### config.mk
export PLATFORM = ihp-sg13g2
export DESIGN_NAME = fetch_queue
export DESIGN_NICKNAME = d
export VERILOG_FILES = /design/src/rtl/riscv.sv /design/src/rtl/sync_fifo.sv /design/src/rtl/fetch_queue.sv
export SDC_FILE = /design/constraint.sdc
export NUM_CORES = 1
export LEC_CHECK = 0
export BUFFER_PORTS_ARGS = -buffer_cell sg13g2_buf_2
export CELL_PAD_IN_SITES_DETAIL_PLACEMENT = 1
export CELL_PAD_IN_SITES_GLOBAL_PLACEMENT = 1
export CORE_MARGIN = 20
export CORE_UTILIZATION = 45
export CTS_CLUSTER_SIZE = 6
export DETAILED_ROUTE_END_ITERATION = 8
export GPL_TIMING_DRIVEN = 0
export PLACE_DENSITY_LB_ADDON = 0.1
export SLEW_MARGIN = 20
export SYNTH_ARGS = -nofsm -noshare
export SYNTH_HDL_FRONTEND = slang
export SYNTH_SLANG_ARGS = --single-unit
### constraint.sdc
create_clock -name clk -period 1.52 [get_ports clk]
set_input_delay 0.228 -clock clk [delete_from_list [all_inputs] [get_ports clk]]
set_output_delay 0.228 -clock clk [all_outputs]
set_load 0.005 [all_outputs]
### src/rtl/riscv.sv
// Shared RISC-V fetch-side types and constants.
// fetch_entry_t pairs a fetched word with the PC it was read from.
package riscv;

  localparam int RV_XLEN = 32;

  typedef logic [RV_XLEN-1:0] pc_t;
  typedef logic [RV_XLEN-1:0] ir_t;

  // addi x0, x0, 0 -- presented to decode whenever no instruction is available
  localparam ir_t NOP = 32'h0000_0013;

  typedef struct packed {
    pc_t pc;
    ir_t ir;
  } fetch_entry_t;

  // Word-align a control-transfer target (low two bits are not part of the address)
  function automatic pc_t align_word(input pc_t target);
    return {target[RV_XLEN-1:2], 2'b00};
  endfunction

endpackage

### src/rtl/sync_fifo.sv
// Single-clock FIFO holding fetched {pc, ir} entries.
// The head is read straight out of storage so decode sees it with no extra
// latency. Flush clears pointers and count in one cycle; storage is left as is.
module sync_fifo
  import riscv::*;
#(
  parameter int  DEPTH   = 4,
  parameter type entry_t = riscv::fetch_entry_t
) (
  input  logic                   clk,
  input  logic                   resetn,
  input  logic                   flush,
  input  logic                   push,
  input  entry_t                 push_data,
  input  logic                   pop,
  output logic [$clog2(DEPTH):0] count,
  output entry_t                 head
);

  localparam int PW = $clog2(DEPTH);
  localparam int CW = PW + 1;

  entry_t         storage [DEPTH];
  logic [PW-1:0]  rd_ptr;
  logic [PW-1:0]  wr_ptr;
  logic           pop_ok;
  logic           push_ok;

  // Popping an empty queue is ignored; a push into a full queue is only
  // accepted when the head leaves in the same cycle.
  assign pop_ok  = pop & (count != '0);
  assign push_ok = push & ((count != CW'(DEPTH)) | pop_ok);

  assign head = storage[rd_ptr];

  // Storage write port (no reset needed: entries are qualified by count)
  always_ff @(posedge clk) begin
    if (push_ok) begin
      storage[wr_ptr] <= push_data;
    end
  end

  // Pointer and occupancy bookkeeping; reset and flush empty the queue
  always_ff @(posedge clk) begin
    if (!resetn || flush) begin
      rd_ptr <= '0;
      wr_ptr <= '0;
      count  <= '0;
    end else begin
      if (push_ok) begin
        wr_ptr <= wr_ptr + PW'(1);
      end
      if (pop_ok) begin
        rd_ptr <= rd_ptr + PW'(1);
      end
      case ({push_ok, pop_ok})
        2'b10:   count <= count + CW'(1);
        2'b01:   count <= count - CW'(1);
        default: count <= count;
      endcase
    end
  end

endmodule

### src/rtl/fetch_queue.sv
// Instruction fetch stage with a DEPTH-entry prefetch queue.
// Issues one imem read per cycle while queue occupancy plus the in-flight
// read leaves room, so every returning word always has a slot. A redirect
// flushes the queue, drops the in-flight word and restarts at the target.
// Optional build macro FETCH_QUEUE_PERF_EN adds fetched/flushed/stall
// performance counters; without it those ports do not exist.
module fetch_queue
  import riscv::*;
#(
  parameter int             XLEN     = 32,
  parameter logic [XLEN-1:0] RESET_PC = 'h2000,
  parameter int             DEPTH    = 4
) (
  input  logic            clk,
  input  logic            resetn,
  input  logic            redirect,
  input  logic [XLEN-1:0] redirect_pc,
  output logic            mem_req,
  output logic [XLEN-1:0] mem_addr,
  input  logic [XLEN-1:0] mem_rdata,
  output logic            out_valid,
  input  logic            out_ready,
  output logic [XLEN-1:0] out_pc,
  output logic [XLEN-1:0] out_ir
`ifdef FETCH_QUEUE_PERF_EN
  ,
  output logic [31:0]     perf_fetched,
  output logic [31:0]     perf_flushed,
  output logic [31:0]     perf_stall
`endif
);

  localparam int CW = $clog2(DEPTH) + 1;

  typedef struct packed {
    logic [XLEN-1:0] pc;
    logic [XLEN-1:0] ir;
  } entry_t;

  logic [XLEN-1:0] fpc;
  logic            pend;
  logic [XLEN-1:0] pend_pc;
  logic [CW-1:0]   count;
  logic [CW-1:0]   occupancy;
  logic            push;
  logic            pop;
  entry_t          push_data;
  entry_t          head;
  logic            unused_redirect_lsb;

  // The low address bits of a target never reach the fetch PC
  assign unused_redirect_lsb = ^redirect_pc[1:0];

  // Credit: queued entries plus the read still in flight must stay below DEPTH
  // before another read may be issued.
  assign occupancy = count + CW'(pend);
  assign mem_req   = resetn & ~redirect & (occupancy < CW'(DEPTH));
  assign mem_addr  = fpc;

  // The word returning this cycle belongs to pend_pc unless it is being flushed
  assign push           = pend & resetn & ~redirect;
  assign push_data.pc   = pend_pc;
  assign push_data.ir   = mem_rdata;
  assign pop            = out_valid & out_ready;

  assign out_valid = (count != '0);
  assign out_pc    = out_valid ? head.pc : '0;
  assign out_ir    = out_valid ? head.ir : XLEN'(NOP);

  sync_fifo #(
    .DEPTH   (DEPTH),
    .entry_t (entry_t)
  ) u_fifo (
    .clk       (clk),
    .resetn    (resetn),
    .flush     (redirect),
    .push      (push),
    .push_data (push_data),
    .pop       (pop),
    .count     (count),
    .head      (head)
  );

  // Fetch PC and in-flight tracking; redirect overrides any issue decision
  always_ff @(posedge clk) begin
    if (!resetn) begin
      fpc     <= RESET_PC;
      pend    <= 1'b0;
      pend_pc <= '0;
    end else if (redirect) begin
      fpc     <= {redirect_pc[XLEN-1:2], 2'b00};
      pend    <= 1'b0;
    end else begin
      // A read issued now is in flight next cycle; otherwise the previous
      // one has just returned and nothing is outstanding.
      pend <= mem_req;
      if (mem_req) begin
        fpc     <= fpc + XLEN'(4);
        pend_pc <= fpc;
      end
    end
  end

`ifdef FETCH_QUEUE_PERF_EN
  logic [CW-1:0] discarded;

  // Entries lost on a redirect: the queue minus any head the consumer took
  // this cycle, plus the read whose data is dropped.
  assign discarded = count - CW'(pop) + CW'(pend);

  // Performance counters, free-running and wrapping at 2^32
  always_ff @(posedge clk) begin
    if (!resetn) begin
      perf_fetched <= '0;
      perf_flushed <= '0;
      perf_stall   <= '0;
    end else begin
      if (push) begin
        perf_fetched <= perf_fetched + 32'd1;
      end
      if (redirect) begin
        perf_flushed <= perf_flushed + 32'(discarded);
      end
      if (!redirect && !mem_req) begin
        perf_stall <= perf_stall + 32'd1;
      end
    end
  end
`endif

endmodule

After elaboration in Yosys (flattened, before gate mapping)
Memories as Yosys holds them, arrays and structs flattened. A register that Yosys moved wholly into a read port is not among the register bits. Cells that the tools add are included.

$add $sub $neg: 6. Bitwise logic cells: 10. Muxes and demuxes: 9. Order comparisons: 1. Reduce and logical (&&, ||, !) cells: 7. Equal/unequal tests: 3.

Operator list (count): $mux W32 (4); $add A32 B3 Y32 const B (1); $and A1 B1 Y1 (7); $pmux W3 S2 (1); $add A2 B1 Y2 const B (2); $mux W2 (2); $reduce_bool A2 Y1 (2); $add A3 B1 Y3 (1); $add A3 B1 Y3 const B (1); $lt A3 B3 Y1 const B (1); $ne A3 B3 Y1 const B (1); $reduce_bool A3 Y1 (1); $sub A3 B1 Y3 const B (1); $eq A2 B1 Y1 const B (1); $eq A2 B2 Y1 const B (1); $mux W1 (2); $not A1 Y1 (2); $reduce_and A2 Y1 (1); $reduce_or A2 Y1 (1); $logic_not A1 Y1 (1); $logic_or A1 B1 Y1 (1); $or A1 B1 Y1 (1).

Memory bits (writable): 256. Memories kept: 1. Register bits after elaboration: 72. Word-level logic and storage cells: 44.

Memories: u_fifo.storage (words 4, width 64, rd ports 1, clocked after memory_dff 1, write ports 1, RTL line sync_fifo.sv:23) `entry_t storage [DEPTH];`.

Logic depth before layout (Yosys ltp)
Gate-level depths: netlist of the first run.

Word-level depth: 7. Mapped depth: 9. Gate-level depth less buffers: 6.

Modules after synthesis
Synthesis of the first run repeated with hierarchy kept, for this count alone.

Cell total of the unflattened synthesis: 1139. Area, all modules: 28289.5 um2.

Modules (own cells, without submodules): sync_fifo (times used 1, sequential area each 12982.0 um2, cells each 681, area each 21625.8 um2); fetch_queue (times used 1, sequential area each 2988.3 um2, cells each 458, area each 6663.7 um2).

Least setup slack after synthesis of the first run
OpenSTA, ideal clock, no wires.

Kind: input-to-reg. Start point: input out_ready. End point: memory u_fifo.storage[0][34] (netlist name). Required time: 1.398 ns. Data arrival time: 1.122 ns. Library setup time: 0.122 ns. Stages on the path: 8. Setup slack: 0.276 ns. Cells stage by stage: buf_2 or2_1 o21ai_1 buf_2 nor4_1 buf_4 buf_4 mux2_1.

Word-level cells in the longest chain between the ends: 6.

Ends and longest elaborated chain: start: declaration (RTL line fetch_queue.sv:22) `input logic out_ready,`; $and A1 B1 Y1 (RTL line fetch_queue.sv:64) `assign pop = out_valid & out_ready;`; $and A1 B1 Y1 (RTL line sync_fifo.sv:31) `assign pop_ok = pop & (count != '0);`; $or A1 B1 Y1 (RTL line sync_fifo.sv:32) `assign push_ok = push & ((count != CW'(DEPTH)) | pop_ok);`; $and A1 B1 Y1 (RTL line sync_fifo.sv:32); $mux W1 (RTL line sync_fifo.sv:38) `if (push_ok) begin`; $mux W1 (not written as such) (RTL line sync_fifo.sv:39) `storage[wr_ptr] <= push_data;`; end: declaration (RTL line sync_fifo.sv:23).

Every way passes these cells.

Worst setup path after layout of the first run
Start point: register u_fifo.count[1]. End point: output mem_req.

Word-level cells in the longest chain between the ends: 3.

Ends and longest elaborated chain: start: declaration (RTL line sync_fifo.sv:16) `output logic [$clog2(DEPTH):0] count,`; start signal: assignment (RTL line sync_fifo.sv:57) `2'b10: count <= count + CW'(1);`; start signal: assignment (RTL line sync_fifo.sv:58) `2'b01: count <= count - CW'(1);`; start signal: assignment (RTL line sync_fifo.sv:59) `default: count <= count;`; $add A3 B1 Y3 (RTL line fetch_queue.sv:56) `assign occupancy = count + CW'(pend);`; $lt A3 B3 Y1 (RTL line fetch_queue.sv:57) `assign mem_req = resetn & ~redirect & (occupancy < CW'(DEPTH));`; $and A1 B1 Y1 (RTL line fetch_queue.sv:57); end: declaration (RTL line fetch_queue.sv:18) `output logic mem_req,`.

Every way passes these cells.

==> run summary, run 1 <==
## Run status
* **run status** finished, violations left
* **violated checks** negative setup slack

## STA
* **Max Transition Viols Final** 0
* **final critical path time including I/O delays and setup** 1.56 ns
* **peak clock frequency supported by timing** 639 MHz
* **Worst Max-Slew Pin Slew** 0.267 ns
* **post-route worst setup slack** -0.0439 ns
* **worst relative slew slack** 89.3%
* **Final TNS setup** -0.0439 ns
* **skew final** 0.0116 ns
* **Final setup viols** 1
* **Fin. Hold Viols** 0
* **setup repair after global routing missed its margin** yes
* **worst hold slack** 0.0939 ns
* **period utilization** 103%
* **max-fanout violation count** 0

## Setup path
* **critical path data required time** 1.29 ns
* **family of cells with the greatest summed delay on the critical path** buffers and inverters
* **CP max stage cell** sg13g2_dfrbpq_2
* **top fanout value on the critical path** 4
* **number of buffers and inverters on the critical path** 6
* **critical path launch point type** flop
* **library cell appearing most often on the critical path** sg13g2_buf_16
* **critical path class** reg2out
* **worst-path cell chain** nand3_1, buf_1, xnor2_1, nand2_1, buf_8, inv_8, buf_16, buf_16, buf_16
* **element type at the critical path end** output pin
* **Critical Path AT** 1.34 ns
* **maximum single-stage delay on the critical path** 0.20 ns

## Synthesis
* **part of the Yosys area used for sequential elements** 57.0%
* **commonest register cell after synthesis** sg13g2_dfrbpq_1
* **Yosys warning total** 1
* **share of the synthesized area in the top cell type** 57.0%
* **post-synth cell types** 38
* **Avg Inst Size Synth** 24.5 µm²
* **post-synthesis instance area** 27300 µm²
* **dominant cell type by area after synthesis** sg13g2_dfrbpq_1
* **most common cell in the synthesized netlist** sg13g2_dfrbpq_1
* **synthesized instance count** 1117
* **post-synthesis register bit count** 318
* **most area-consuming cells after synthesis** sg13g2_dfrbpq_1 57%, sg13g2_mux2_1 17%, sg13g2_mux4_1 8.6%, sg13g2_nand2_1 2.2%, sg13g2_buf_8 2.2%
* **leading post-synthesis cells by instance count** 318 x sg13g2_dfrbpq_1, 254 x sg13g2_mux2_1, 84 x sg13g2_nand2_1, 62 x sg13g2_mux4_1, 61 x sg13g2_and2_1

## Route
* **post-detailed-route wirelength per cell** 33.7 µm
* **post-DR vias/cell** 5.70
* **Routed Wire Length** 60.2 mm
* **total number of vias** 10177
* **Remaining DRCs** 0
* **antenna viol nets, final** 0
* **First-pass DRT Iterations** 5
* **drt initial violations** 346

## CTS
* **count of H-tree levels built during CTS** 3
* **TritonCTS clock tree** done
* **worst-case clock buffer depth** 3
* **number of buffers created by CTS** 62
* **Clock Sink Count** 318
* **hold buffer count at CTS** 0
* **clock transition at the registers of the reported paths** 0.03 ns
* **CTS Root Buffer Type** sg13g2_buf_8
* **later-pin clock latency in the skew report** 0.34 ns

## Global routing
* **pin count of the biggest net entering global routing** 9
* **via count of the first global-routing pass** 11378
* **Metal3 usage in global routing** 14.9%
* **overall fraction of global-route tracks in use** 9.48%
* **GR Util Metal2** 23.8%
* **initial antenna violation count** 0
* **global-route wire length before repair** 88.5 mm
* **total grt overflow** 0
* **Most Used Layer, Global Route** Metal2
* **Metal4 global-route usage** 0.0790%

## Power
* **Internal Pwr Total** 0.0182 W
* **Switching Power** 0.00336 W
* **Comb power frac** 5.1%
* **part of the total power dissipated in sequential elements** 55.8%
* **power share of the clock group** 39.2%
* **Max IR drop VDD** 11.1 mV
* **Power per Cell Area** 589 nW/µm²
* **static power due to leakage** 1590 nW
* **fraction of power spent switching nets** 15.6%

## Layout
* **Multi-input gate area** 10600 µm²
* **share of cells above drive strength 1** 22.7%
* **Total Nets Final** 1852
* **P&R area growth vs syn** 34.0%
* **Non-Filler Cell Area, Final** 36600 µm²
* **filler cell count** 3370
* **combined flip-flop and latch cell area** 15600 µm²
* **Diodes inserted** 0

## Placement
* **number of buffer cells added on primary ports** 157
* **RePlAce Congestion** 0.540
* **Post-DP Area** 31600 µm²
* **post-DP HPWL** 43.9 mm

## Floorplanning
* **TAP cells** 0
* **Die Span Y** 286 µm
* **placeable core area** 59600 µm²
* **width of the chip** 286 µm
* **initial cell density of the core** 45.9%
* **full die area** 82100 µm²
* **number of top-level pins** 166
* **num rows** 64

## Flow run
* **max-cap viol count** 0

## Hold path
* **HP Class** in2reg

## tightest hold or removal path, cell delays in order
cell,delay [ns]
sg13g2_buf_2,0.06
sg13g2_nand2_1,0.05
sg13g2_a21oi_2,0.05
## timing repair
action	in CTS	in global routing
hold endpoints to repair	0	0
setup buffers	107	27
gates resized for setup	186	79
pin swaps	21	25
setup endpoints to repair	312	291
## cells by family after synthesis
| family | count (synthesis) | synth area share (%) |
|---|---|---|
| and+or+nand+nor | 247 | 7.97 |
| other | 2 | 0.0531 |
| buffers and inverters | 111 | 4.81 |
| AOI/OAI and AO/OA | 105 | 3.70 |
| muxes | 316 | 25.5 |
| DFF | 318 | 57.0 |
| xor gates and xnor gates | 18 | 0.956 |
## power by group through the flow
stage,Sequential (W),Clock [W],Combinational [W]
5_1_grt,0.0121,0.00883,0.00119
6_report,0.0120,0.00846,0.00109
3_5_place_dp,0.0121,0,0.000973
4_1_cts,0.0120,0.00854,0.00106
2_1_floorplan,0.0121,0,0.000680
3_3_place_gp,0.0121,0,0.000933
## cells in the final DEF, fill, tap and decap left out, types with 2 or more instances in the layout
master           count
sg13g2_mux4_1       62
sg13g2_buf_16       86
sg13g2_nand4_1       8
sg13g2_buf_8        61
sg13g2_buf_4        22
sg13g2_o21ai_1      24
sg13g2_nand3_1      13
sg13g2_a21oi_2       4
sg13g2_dfrbpq_2      5
sg13g2_tielo         4
sg13g2_buf_1        66
sg13g2_nor2_1       19
sg13g2_dfrbpq_1    313
sg13g2_inv_2         2
sg13g2_nor3_2        2
sg13g2_nor2b_1       3
sg13g2_nor4_2       12
sg13g2_or2_1         6
sg13g2_buf_2       206
sg13g2_mux2_1      254
sg13g2_and4_1        3
sg13g2_a21o_1        4
sg13g2_nor3_1       11
sg13g2_tiehi       318
sg13g2_nand2b_1      7
sg13g2_nand2_1      83
sg13g2_xor2_1        4
sg13g2_and2_1       60
sg13g2_and3_1        6
sg13g2_inv_1        14
sg13g2_nand3b_1      4
sg13g2_a22oi_1      13
sg13g2_a221oi_1      2
sg13g2_xnor2_1      14
sg13g2_a21oi_1      58
sg13g2_nor4_1        4
## worst paths after layout
path,cells past startpoint,slack (ns),from,to
worst min-delay path,3,0.09,redirect_pc[11],mem_addr[11]$_SDFFE_PN0P_
worst max-delay path,9,-0.04,u_fifo.count[1]$_SDFFE_PP0P_,mem_req
worst max register to register,12,0.03,u_fifo.count[1]$_SDFFE_PP0P_,pend_pc[21]$_SDFFE_PN0P_
worst min register to register,1,0.31,u_fifo.storage[3][26]$_DFFE_PP_,u_fifo.storage[3][26]$_DFFE_PP_
## state kept, by name (all words and copies together), names as in the netlist, named ones only
signal,count
u_fifo.count,3
mem_addr,30
u_fifo.wr_ptr,2
pend_pc,30
u_fifo.rd_ptr,2
pend,1
u_fifo.storage,248
## layout make-up
type	instances	area share (%)
Sequential cell	318	42.6
Multi-Input combinational cell	686	28.9
Timing Repair Buffer	292	10.1
Clock buffer	65	7.52
Tie cell	322	6.38
Buffer	84	4.24
Inverter	18	0.327
## layer usage
metal   vias up  share of wire (%)  wire [µm]
Metal3      121                 43      25900
Metal2     4693                 55      33300
Metal5        -                  0          0
Metal1     5363                  -          -
Metal4        0                1.6        937
## through the flow
step,util [%],std cells,power (W),setup slack (ns)
finish,61.5,1785,0.0216,-0.0439
global route,61.5,1785,0.0221,-0.158
CTS,60.3,1773,0.0216,-0.162
detailed placement,53.0,1666,0.0131,-0.653
global placement,52.2,1594,0.0130,-0.192
floorplan,-,1437,0.0127,0.276
Note: power is estimated with default switching activity, not from simulation.
==> run 2: changes to the inputs <==
--- a/config.mk
+++ b/config.mk
@@ -18,3 +18,4 @@
 export SYNTH_ARGS = -nofsm -noshare
 export SYNTH_HDL_FRONTEND = slang
 export SYNTH_SLANG_ARGS = --single-unit
+export TNS_END_PERCENT = 10
==> constraint.sdc (replaced) <==
create_clock -name clk -period 1.52 [get_ports clk]
set_input_delay 0.228 -clock clk [delete_from_list [all_inputs] [get_ports clk]]
set_output_delay 0.228 -clock clk [all_outputs]
set_load 0.02 [all_outputs]
==> run summary, run 2 (same netlist as run 1, synthesis figures left out) <==
## Layout
* **most frequent standard cell in the layout excluding fill and tap cells** sg13g2_tiehi
* **Diodes inserted** 0, unchanged
* **end-of-flow core utilization** 61.5%, about the same
* **share of cells above drive strength 1** 23.5%, +0.80 points
* **post-layout instance count excluding filler cells** 1771, -0.78%
* **Largest register FFs** 248, unchanged
* **leading cell types in the layout, fill and taps excluded** 318 x sg13g2_tiehi, 313 x sg13g2_dfrbpq_1, 254 x sg13g2_mux2_1
* **filler cell count** 3366, -0.12%
* **Total Nets Final** 1838, -0.76%
* **Biggest register** u_fifo.storage
* **P&R area growth vs syn** 34.0%, about the same

## Floorplanning
* **Die Span Y** 286 µm, unchanged
* **TAP cells** 0, unchanged
* **width of the chip** 286 µm, unchanged
* **initial cell density of the core** 45.9%, unchanged
* **placeable core area** 59600 µm², unchanged
* **number of top-level pins** 166, unchanged
* **full die area** 82100 µm², unchanged
* **num rows** 64, unchanged

## STA
* **Fin. Hold Viols** 0, unchanged
* **skew final** 0.0120 ns, +0.000452 ns
* **worst relative slew slack** 88.6%, -0.79 points
* **peak clock frequency supported by timing** 636 MHz, -0.46%
* **Worst Max-Slew Pin Slew** 0.287 ns, +0.0199 ns
* **Final TNS setup** -1.13 ns, -1.08 ns
* **max-fanout violation count** 0, unchanged
* **post-route worst setup slack** -0.0512 ns, -0.00723 ns
* **Final setup viols** 44, +43
* **Max Transition Viols Final** 0, unchanged
* **setup repair after global routing missed its margin** yes
* **final critical path time including I/O delays and setup** 1.57 ns, +0.00723 ns
* **period utilization** 103%, +0.48 points

## Setup path
* **critical path class** reg2out
* **worst setup slack for register-to-register paths** 0.05 ns, +0.02 ns
* **critical path launch point type** flop
* **top fanout value on the critical path** 4, unchanged
* **Critical Path AT** 1.34 ns, about the same
* **critical path data required time** 1.29 ns, about the same
* **element type at the critical path end** output pin

## Power
* **Power per Cell Area** 591 nW/µm², +0.20%
* **part of the total power dissipated in sequential elements** 55.7%, about the same
* **Switching Power** 0.00340 W, +1.2%
* **Max IR drop VDD** 42.6 mV, +280%
* **static power due to leakage** 1590 nW, about the same
* **Internal Pwr Total** 0.0182 W, about the same
* **Power, Total** 0.0216 W, +0.19%
* **fraction of power spent switching nets** 15.7%, +0.16 points
* **power share of the clock group** 39.1%, about the same
* **Comb power frac** 5.2%, about the same

## Route
* **post-DR vias/cell** 5.73, +0.56%
* **Routed Wire Length** 60.0 mm, -0.30%
* **antenna viol nets, final** 0, unchanged
* **First-pass DRT Iterations** 4, -1
* **Remaining DRCs** 0, unchanged
* **drt initial violations** 369, +6.6%
* **post-detailed-route wirelength per cell** 33.9 µm, +0.49%
* **total number of vias** 10154, -0.23%

## CTS
* **Clock Sink Count** 318, unchanged
* **number of buffers created by CTS** 62, unchanged
* **later-pin clock latency in the skew report** 0.34 ns, about the same
* **worst-case clock buffer depth** 3, unchanged
* **count of H-tree levels built during CTS** 3, unchanged
* **clock transition at the registers of the reported paths** 0.03 ns, about the same
* **hold buffer count at CTS** 0, unchanged
* **TritonCTS clock tree** done
* **CTS Root Buffer Type** sg13g2_buf_8

## Global routing
* **overall fraction of global-route tracks in use** 9.53%, +0.049 points
* **initial antenna violation count** 0, unchanged
* **total grt overflow** 0, unchanged
* **pin count of the biggest net entering global routing** 9, unchanged
* **via count of the first global-routing pass** 11372, -0.053%
* **global-route wire length before repair** 88.9 mm, +0.43%

## Run status
* **run status** finished, violations left
* **violated checks** negative setup slack

## Placement
* **number of buffer cells added on primary ports** 157, unchanged
* **post-DP HPWL** 43.9 mm, unchanged
* **RePlAce Congestion** 0.540, unchanged
* **dpl cells** 1666, unchanged
* **worst slack, placed** -0.677 ns, -0.0244 ns

## Flow run
* **max-cap viol count** 0, unchanged

## Hold path
* **HP Class** in2reg

## run 2: timing repair
action,4_1_cts,5_1_grt
endpoints found under the hold margin,0,0
pin swaps,36,12
gates resized for setup,212,72
endpoints found under the setup margin,312,282
setup buffers,53,15
## run 2: final cells by class
class                           instances  area [µm²]  share of cell area, %
Tie cell                              322        2340                   6.38
Multi-Input combinational cell        686       10600                   29.0
Sequential cell                       318       15600                   42.6
Buffer                                 87        1470                   4.02
Timing Repair Buffer                  275        3730                   10.2
Clock buffer                           65        2750                   7.52
Inverter                               18         118                  0.322
## run 2: power groups by stage
stage / clock network, W / registers [W] / logic, W
2_1_floorplan: 0 / 0.0121 / 0.000695
3_3_place_gp: 0 / 0.0121 / 0.000974
3_5_place_dp: 0 / 0.0121 / 0.00101
4_1_cts: 0.00854 / 0.0120 / 0.00111
5_1_grt: 0.00884 / 0.0121 / 0.00123
6_report: 0.00846 / 0.0120 / 0.00114
## run 2: final timing paths
check,from,end,depth (start not counted)
max reg2reg,u_fifo.count[2]$_SDFFE_PP0P_,u_fifo.storage[0][38]$_DFFE_PP_,9
max,u_fifo.count[0]$_SDFFE_PP0P_,mem_req,10
min reg2reg,u_fifo.storage[3][26]$_DFFE_PP_,u_fifo.storage[3][26]$_DFFE_PP_,1
min,redirect_pc[11],mem_addr[11]$_SDFFE_PN0P_,3
## run 2: worst max-delay path: stages (launching register included)
cell and delay [ns]:
sg13g2_dfrbpq_1 0.19, sg13g2_buf_8 0.08, sg13g2_nand3_1 0.09, sg13g2_buf_1 0.10
sg13g2_xnor2_1 0.11, sg13g2_nand2_1 0.11, sg13g2_buf_8 0.10, sg13g2_inv_8 0.03
sg13g2_buf_16 0.06, sg13g2_buf_16 0.07, sg13g2_buf_16 0.07
## run 2: routing by layer
| layer | track usage [%] | wire length (µm) |
|---|---|---|
| Metal5 | 0 | 20 |
| Metal4 | 0.242 | 812 |
| Metal3 | 14.9 | 25900 |
| Metal2 | 23.9 | 33200 |
## run 2: metrics by stage
step / hold slack (ns) / instance area, µm²
floorplan: 0.299 / 29700
global placement: 0.308 / 31100
detailed placement: 0.310 / 31600
CTS: 0.0633 / 36200
global route: 0.0524 / 36600
finish: 0.0891 / 36600
==> run 3: changes to the inputs <==
--- a/config.mk
+++ b/config.mk
@@ -13,7 +13,7 @@
 export CTS_CLUSTER_SIZE = 6
 export DETAILED_ROUTE_END_ITERATION = 8
 export GPL_TIMING_DRIVEN = 0
-export PLACE_DENSITY_LB_ADDON = 0.1
+export PLACE_DENSITY = 0.81
 export SLEW_MARGIN = 20
 export SYNTH_ARGS = -nofsm -noshare
 export SYNTH_HDL_FRONTEND = slang
==> run summary, run 3 (same netlist as run 1, synthesis figures left out) <==
## Run status
* **run status** complete, no violations

## Setup path
* **cell count of the worst reg-to-reg path** 8, -1
* **critical path data required time** 1.29 ns, about the same
* **endpoint of the worst register-to-register path** mem_addr[18]$_SDFFE_PN0P_
* **Critical Path AT** 1.28 ns, -0.06 ns
* **beginning of the worst register-to-register path** mem_addr[4]$_SDFFE_PN0P_
* **worst setup slack for register-to-register paths** 0.04 ns, about the same
* **critical path launch point type** flop
* **Critical Path Start** u_fifo.count[1]$_SDFFE_PP0P_
* **top fanout value on the critical path** 8, +4
* **element type at the critical path end** output pin
* **end point of the critical path** out_pc[10]
* **critical path class** reg2out

## Placement
* **post-DP HPWL** 43.5 mm, -0.92%
* **Post-DP Area** 31600 µm², unchanged
* **worst slack, placed** -0.747 ns, -0.0696 ns
* **number of buffer cells added on primary ports** 157, unchanged
* **RePlAce Congestion** 0.545, +0.94%

## Route
* **Metal3 routed WL** 25.7 mm, -0.72%
* **post-detailed-route wirelength per cell** 33.5 µm, -1.1%
* **post-DR vias/cell** 5.82, +1.5%
* **WL Metal4** 1.09 mm, +34%
* **First-pass DRT Iterations** 4, unchanged
* **total number of vias** 10343, +1.9%
* **drt initial violations** 419, +14%
* **Routed Wire Length** 59.5 mm, -0.74%
* **Remaining DRCs** 0, unchanged
* **DRT Metal2 WL** 32.7 mm, -1.6%
* **antenna viol nets, final** 0, unchanged

## Floorplanning
* **Die Span Y** 286 µm, unchanged
* **number of top-level pins** 166, unchanged
* **initial cell density of the core** 45.9%, unchanged
* **full die area** 82100 µm², unchanged
* **TAP cells** 0, unchanged
* **placeable core area** 59600 µm², unchanged
* **width of the chip** 286 µm, unchanged
* **num rows** 64, unchanged

## CTS
* **later-pin clock latency in the skew report** 0.34 ns, about the same
* **TritonCTS clock tree** done
* **clock transition at the registers of the reported paths** 0.03 ns, about the same
* **worst-case clock buffer depth** 3, unchanged
* **CTS Root Buffer Type** sg13g2_buf_8
* **Clock Sink Count** 318, unchanged
* **hold buffer count at CTS** 0, unchanged
* **number of buffers created by CTS** 62, unchanged
* **count of H-tree levels built during CTS** 3, unchanged

## STA
* **worst relative slew slack** 89.5%, +0.96 points
* **skew final** 0.0159 ns, +0.00393 ns
* **peak clock frequency supported by timing** 663 MHz, +4.2%
* **Max Transition Viols Final** 0, unchanged
* **period utilization** 99.2%, -4.2 points
* **Final setup viols** 0, -100%
* **setup repair after global routing missed its margin** yes
* **final critical path time including I/O delays and setup** 1.51 ns, -0.0639 ns
* **post-route worst setup slack** 0.0127 ns, +0.0639 ns
* **Final TNS setup** 0 ns, +1.13 ns
* **Worst Max-Slew Pin Slew** 0.263 ns, -0.0241 ns
* **worst hold slack** 0.0824 ns, -0.00668 ns
* **Fin. Hold Viols** 0, unchanged
* **max-fanout violation count** 0, unchanged

## Layout
* **end-of-flow core utilization** 61.2%, -0.27 points
* **Non-Filler Cell Area, Final** 36500 µm², -0.43%
* **filler cell count** 3387, +0.62%
* **Largest register FFs** 248, unchanged
* **leading cell types in the layout, fill and taps excluded** 318 x sg13g2_tiehi, 304 x sg13g2_dfrbpq_1, 254 x sg13g2_mux2_1
* **Total Nets Final** 1844, +0.33%
* **P&R area growth vs syn** 33.4%
* **share of cells above drive strength 1** 22.6%, -0.98 points
* **most frequent standard cell in the layout excluding fill and tap cells** sg13g2_tiehi
* **Diodes inserted** 0, unchanged
* **Biggest register** u_fifo.storage

## Hold path
* **HP Class** in2reg

## Flow run
* **max-cap viol count** 0, unchanged

## Power
* **Power per Cell Area** 592 nW/µm², +0.26%
* **static power due to leakage** 1580 nW, -0.25%
* **Max IR drop VDD** 17.9 mV, -58%

## Global routing
* **initial antenna violation count** 0, unchanged
* **via count of the first global-routing pass** 11595, +2.0%
* **total grt overflow** 0, unchanged
* **overall fraction of global-route tracks in use** 9.50%, -0.026 points
* **global-route wire length before repair** 89.7 mm, +0.92%
* **pin count of the biggest net entering global routing** 9, unchanged

[run 3: worst min path at each step]
stage / slack (ns) / cells past startpoint / startpoint / to
floorplan: 0.30 / 1 / u_fifo.storage[1][10]$_DFFE_PP_ / u_fifo.storage[1][10]$_DFFE_PP_
finish: 0.08 / 3 / redirect_pc[11] / mem_addr[11]$_SDFFE_PN0P_
global placement: 0.31 / 1 / u_fifo.storage[2][57]$_DFFE_PP_ / u_fifo.storage[2][57]$_DFFE_PP_
global route: 0.06 / 2 / mem_rdata[15] / u_fifo.storage[2][15]$_DFFE_PP_
CTS: 0.06 / 2 / mem_rdata[15] / u_fifo.storage[2][15]$_DFFE_PP_
detailed placement: 0.31 / 1 / u_fifo.storage[0][19]$_DFFE_PP_ / u_fifo.storage[0][19]$_DFFE_PP_
[run 3: through the flow]
stage / power [W] / cells
final: 0.0216 / 1777
after global routing: 0.0221 / 1777
after CTS: 0.0216 / 1760
after detailed placement: 0.0131 / 1666
after global placement: 0.0131 / 1594
after floorplan: 0.0128 / 1437
[run 3: final cells by class]
type	count	area (µm²)	share of cell area, %
timing repair buffer	283	3670	10.1
inverter	18	118	0.323
sequential	318	15600	42.8
multi-input combinational	686	10500	28.8
tie	322	2340	6.41
clock buffer	65	2750	7.55
buffer	85	1480	4.07
[run 3: critical path: stages, from the launching register on]
cell and delay [ns]:
sg13g2_dfrbpq_2 0.20, sg13g2_buf_1 0.08, sg13g2_nor3_2 0.15, sg13g2_inv_4 0.07, sg13g2_buf_16 0.09, sg13g2_buf_1 0.08, sg13g2_buf_4 0.09, sg13g2_and2_1 0.08
sg13g2_buf_2 0.10
[run 3: what timing repair did]
action / in CTS / in global routing
resized for setup: 183 / 84
endpoints found under the setup margin: 312 / 303
pin swaps: 10 / 12
setup buffers: 35 / 27
[run 3: power by group]
| group | total [W] | internal [W] | switching [W] |
|---|---|---|---|
| logic | 0.00113 | 0.000616 | 0.000516 |
| clock network | 0.00842 | 0.00574 | 0.00268 |
| registers | 0.0120 | 0.0119 | 0.000173 |
[run 3: metal layers]
| layer | global-route usage [%] | part of all wire [%] | vias to the layer above |
|---|---|---|---|
| Metal1 | - | - | 5351 |
| Metal2 | 24.0 | 55 | 4809 |
| Metal3 | 14.8 | 43 | 179 |
| Metal4 | 0.237 | 1.8 | 4 |
| Metal5 | 0 | 0.012 | - |
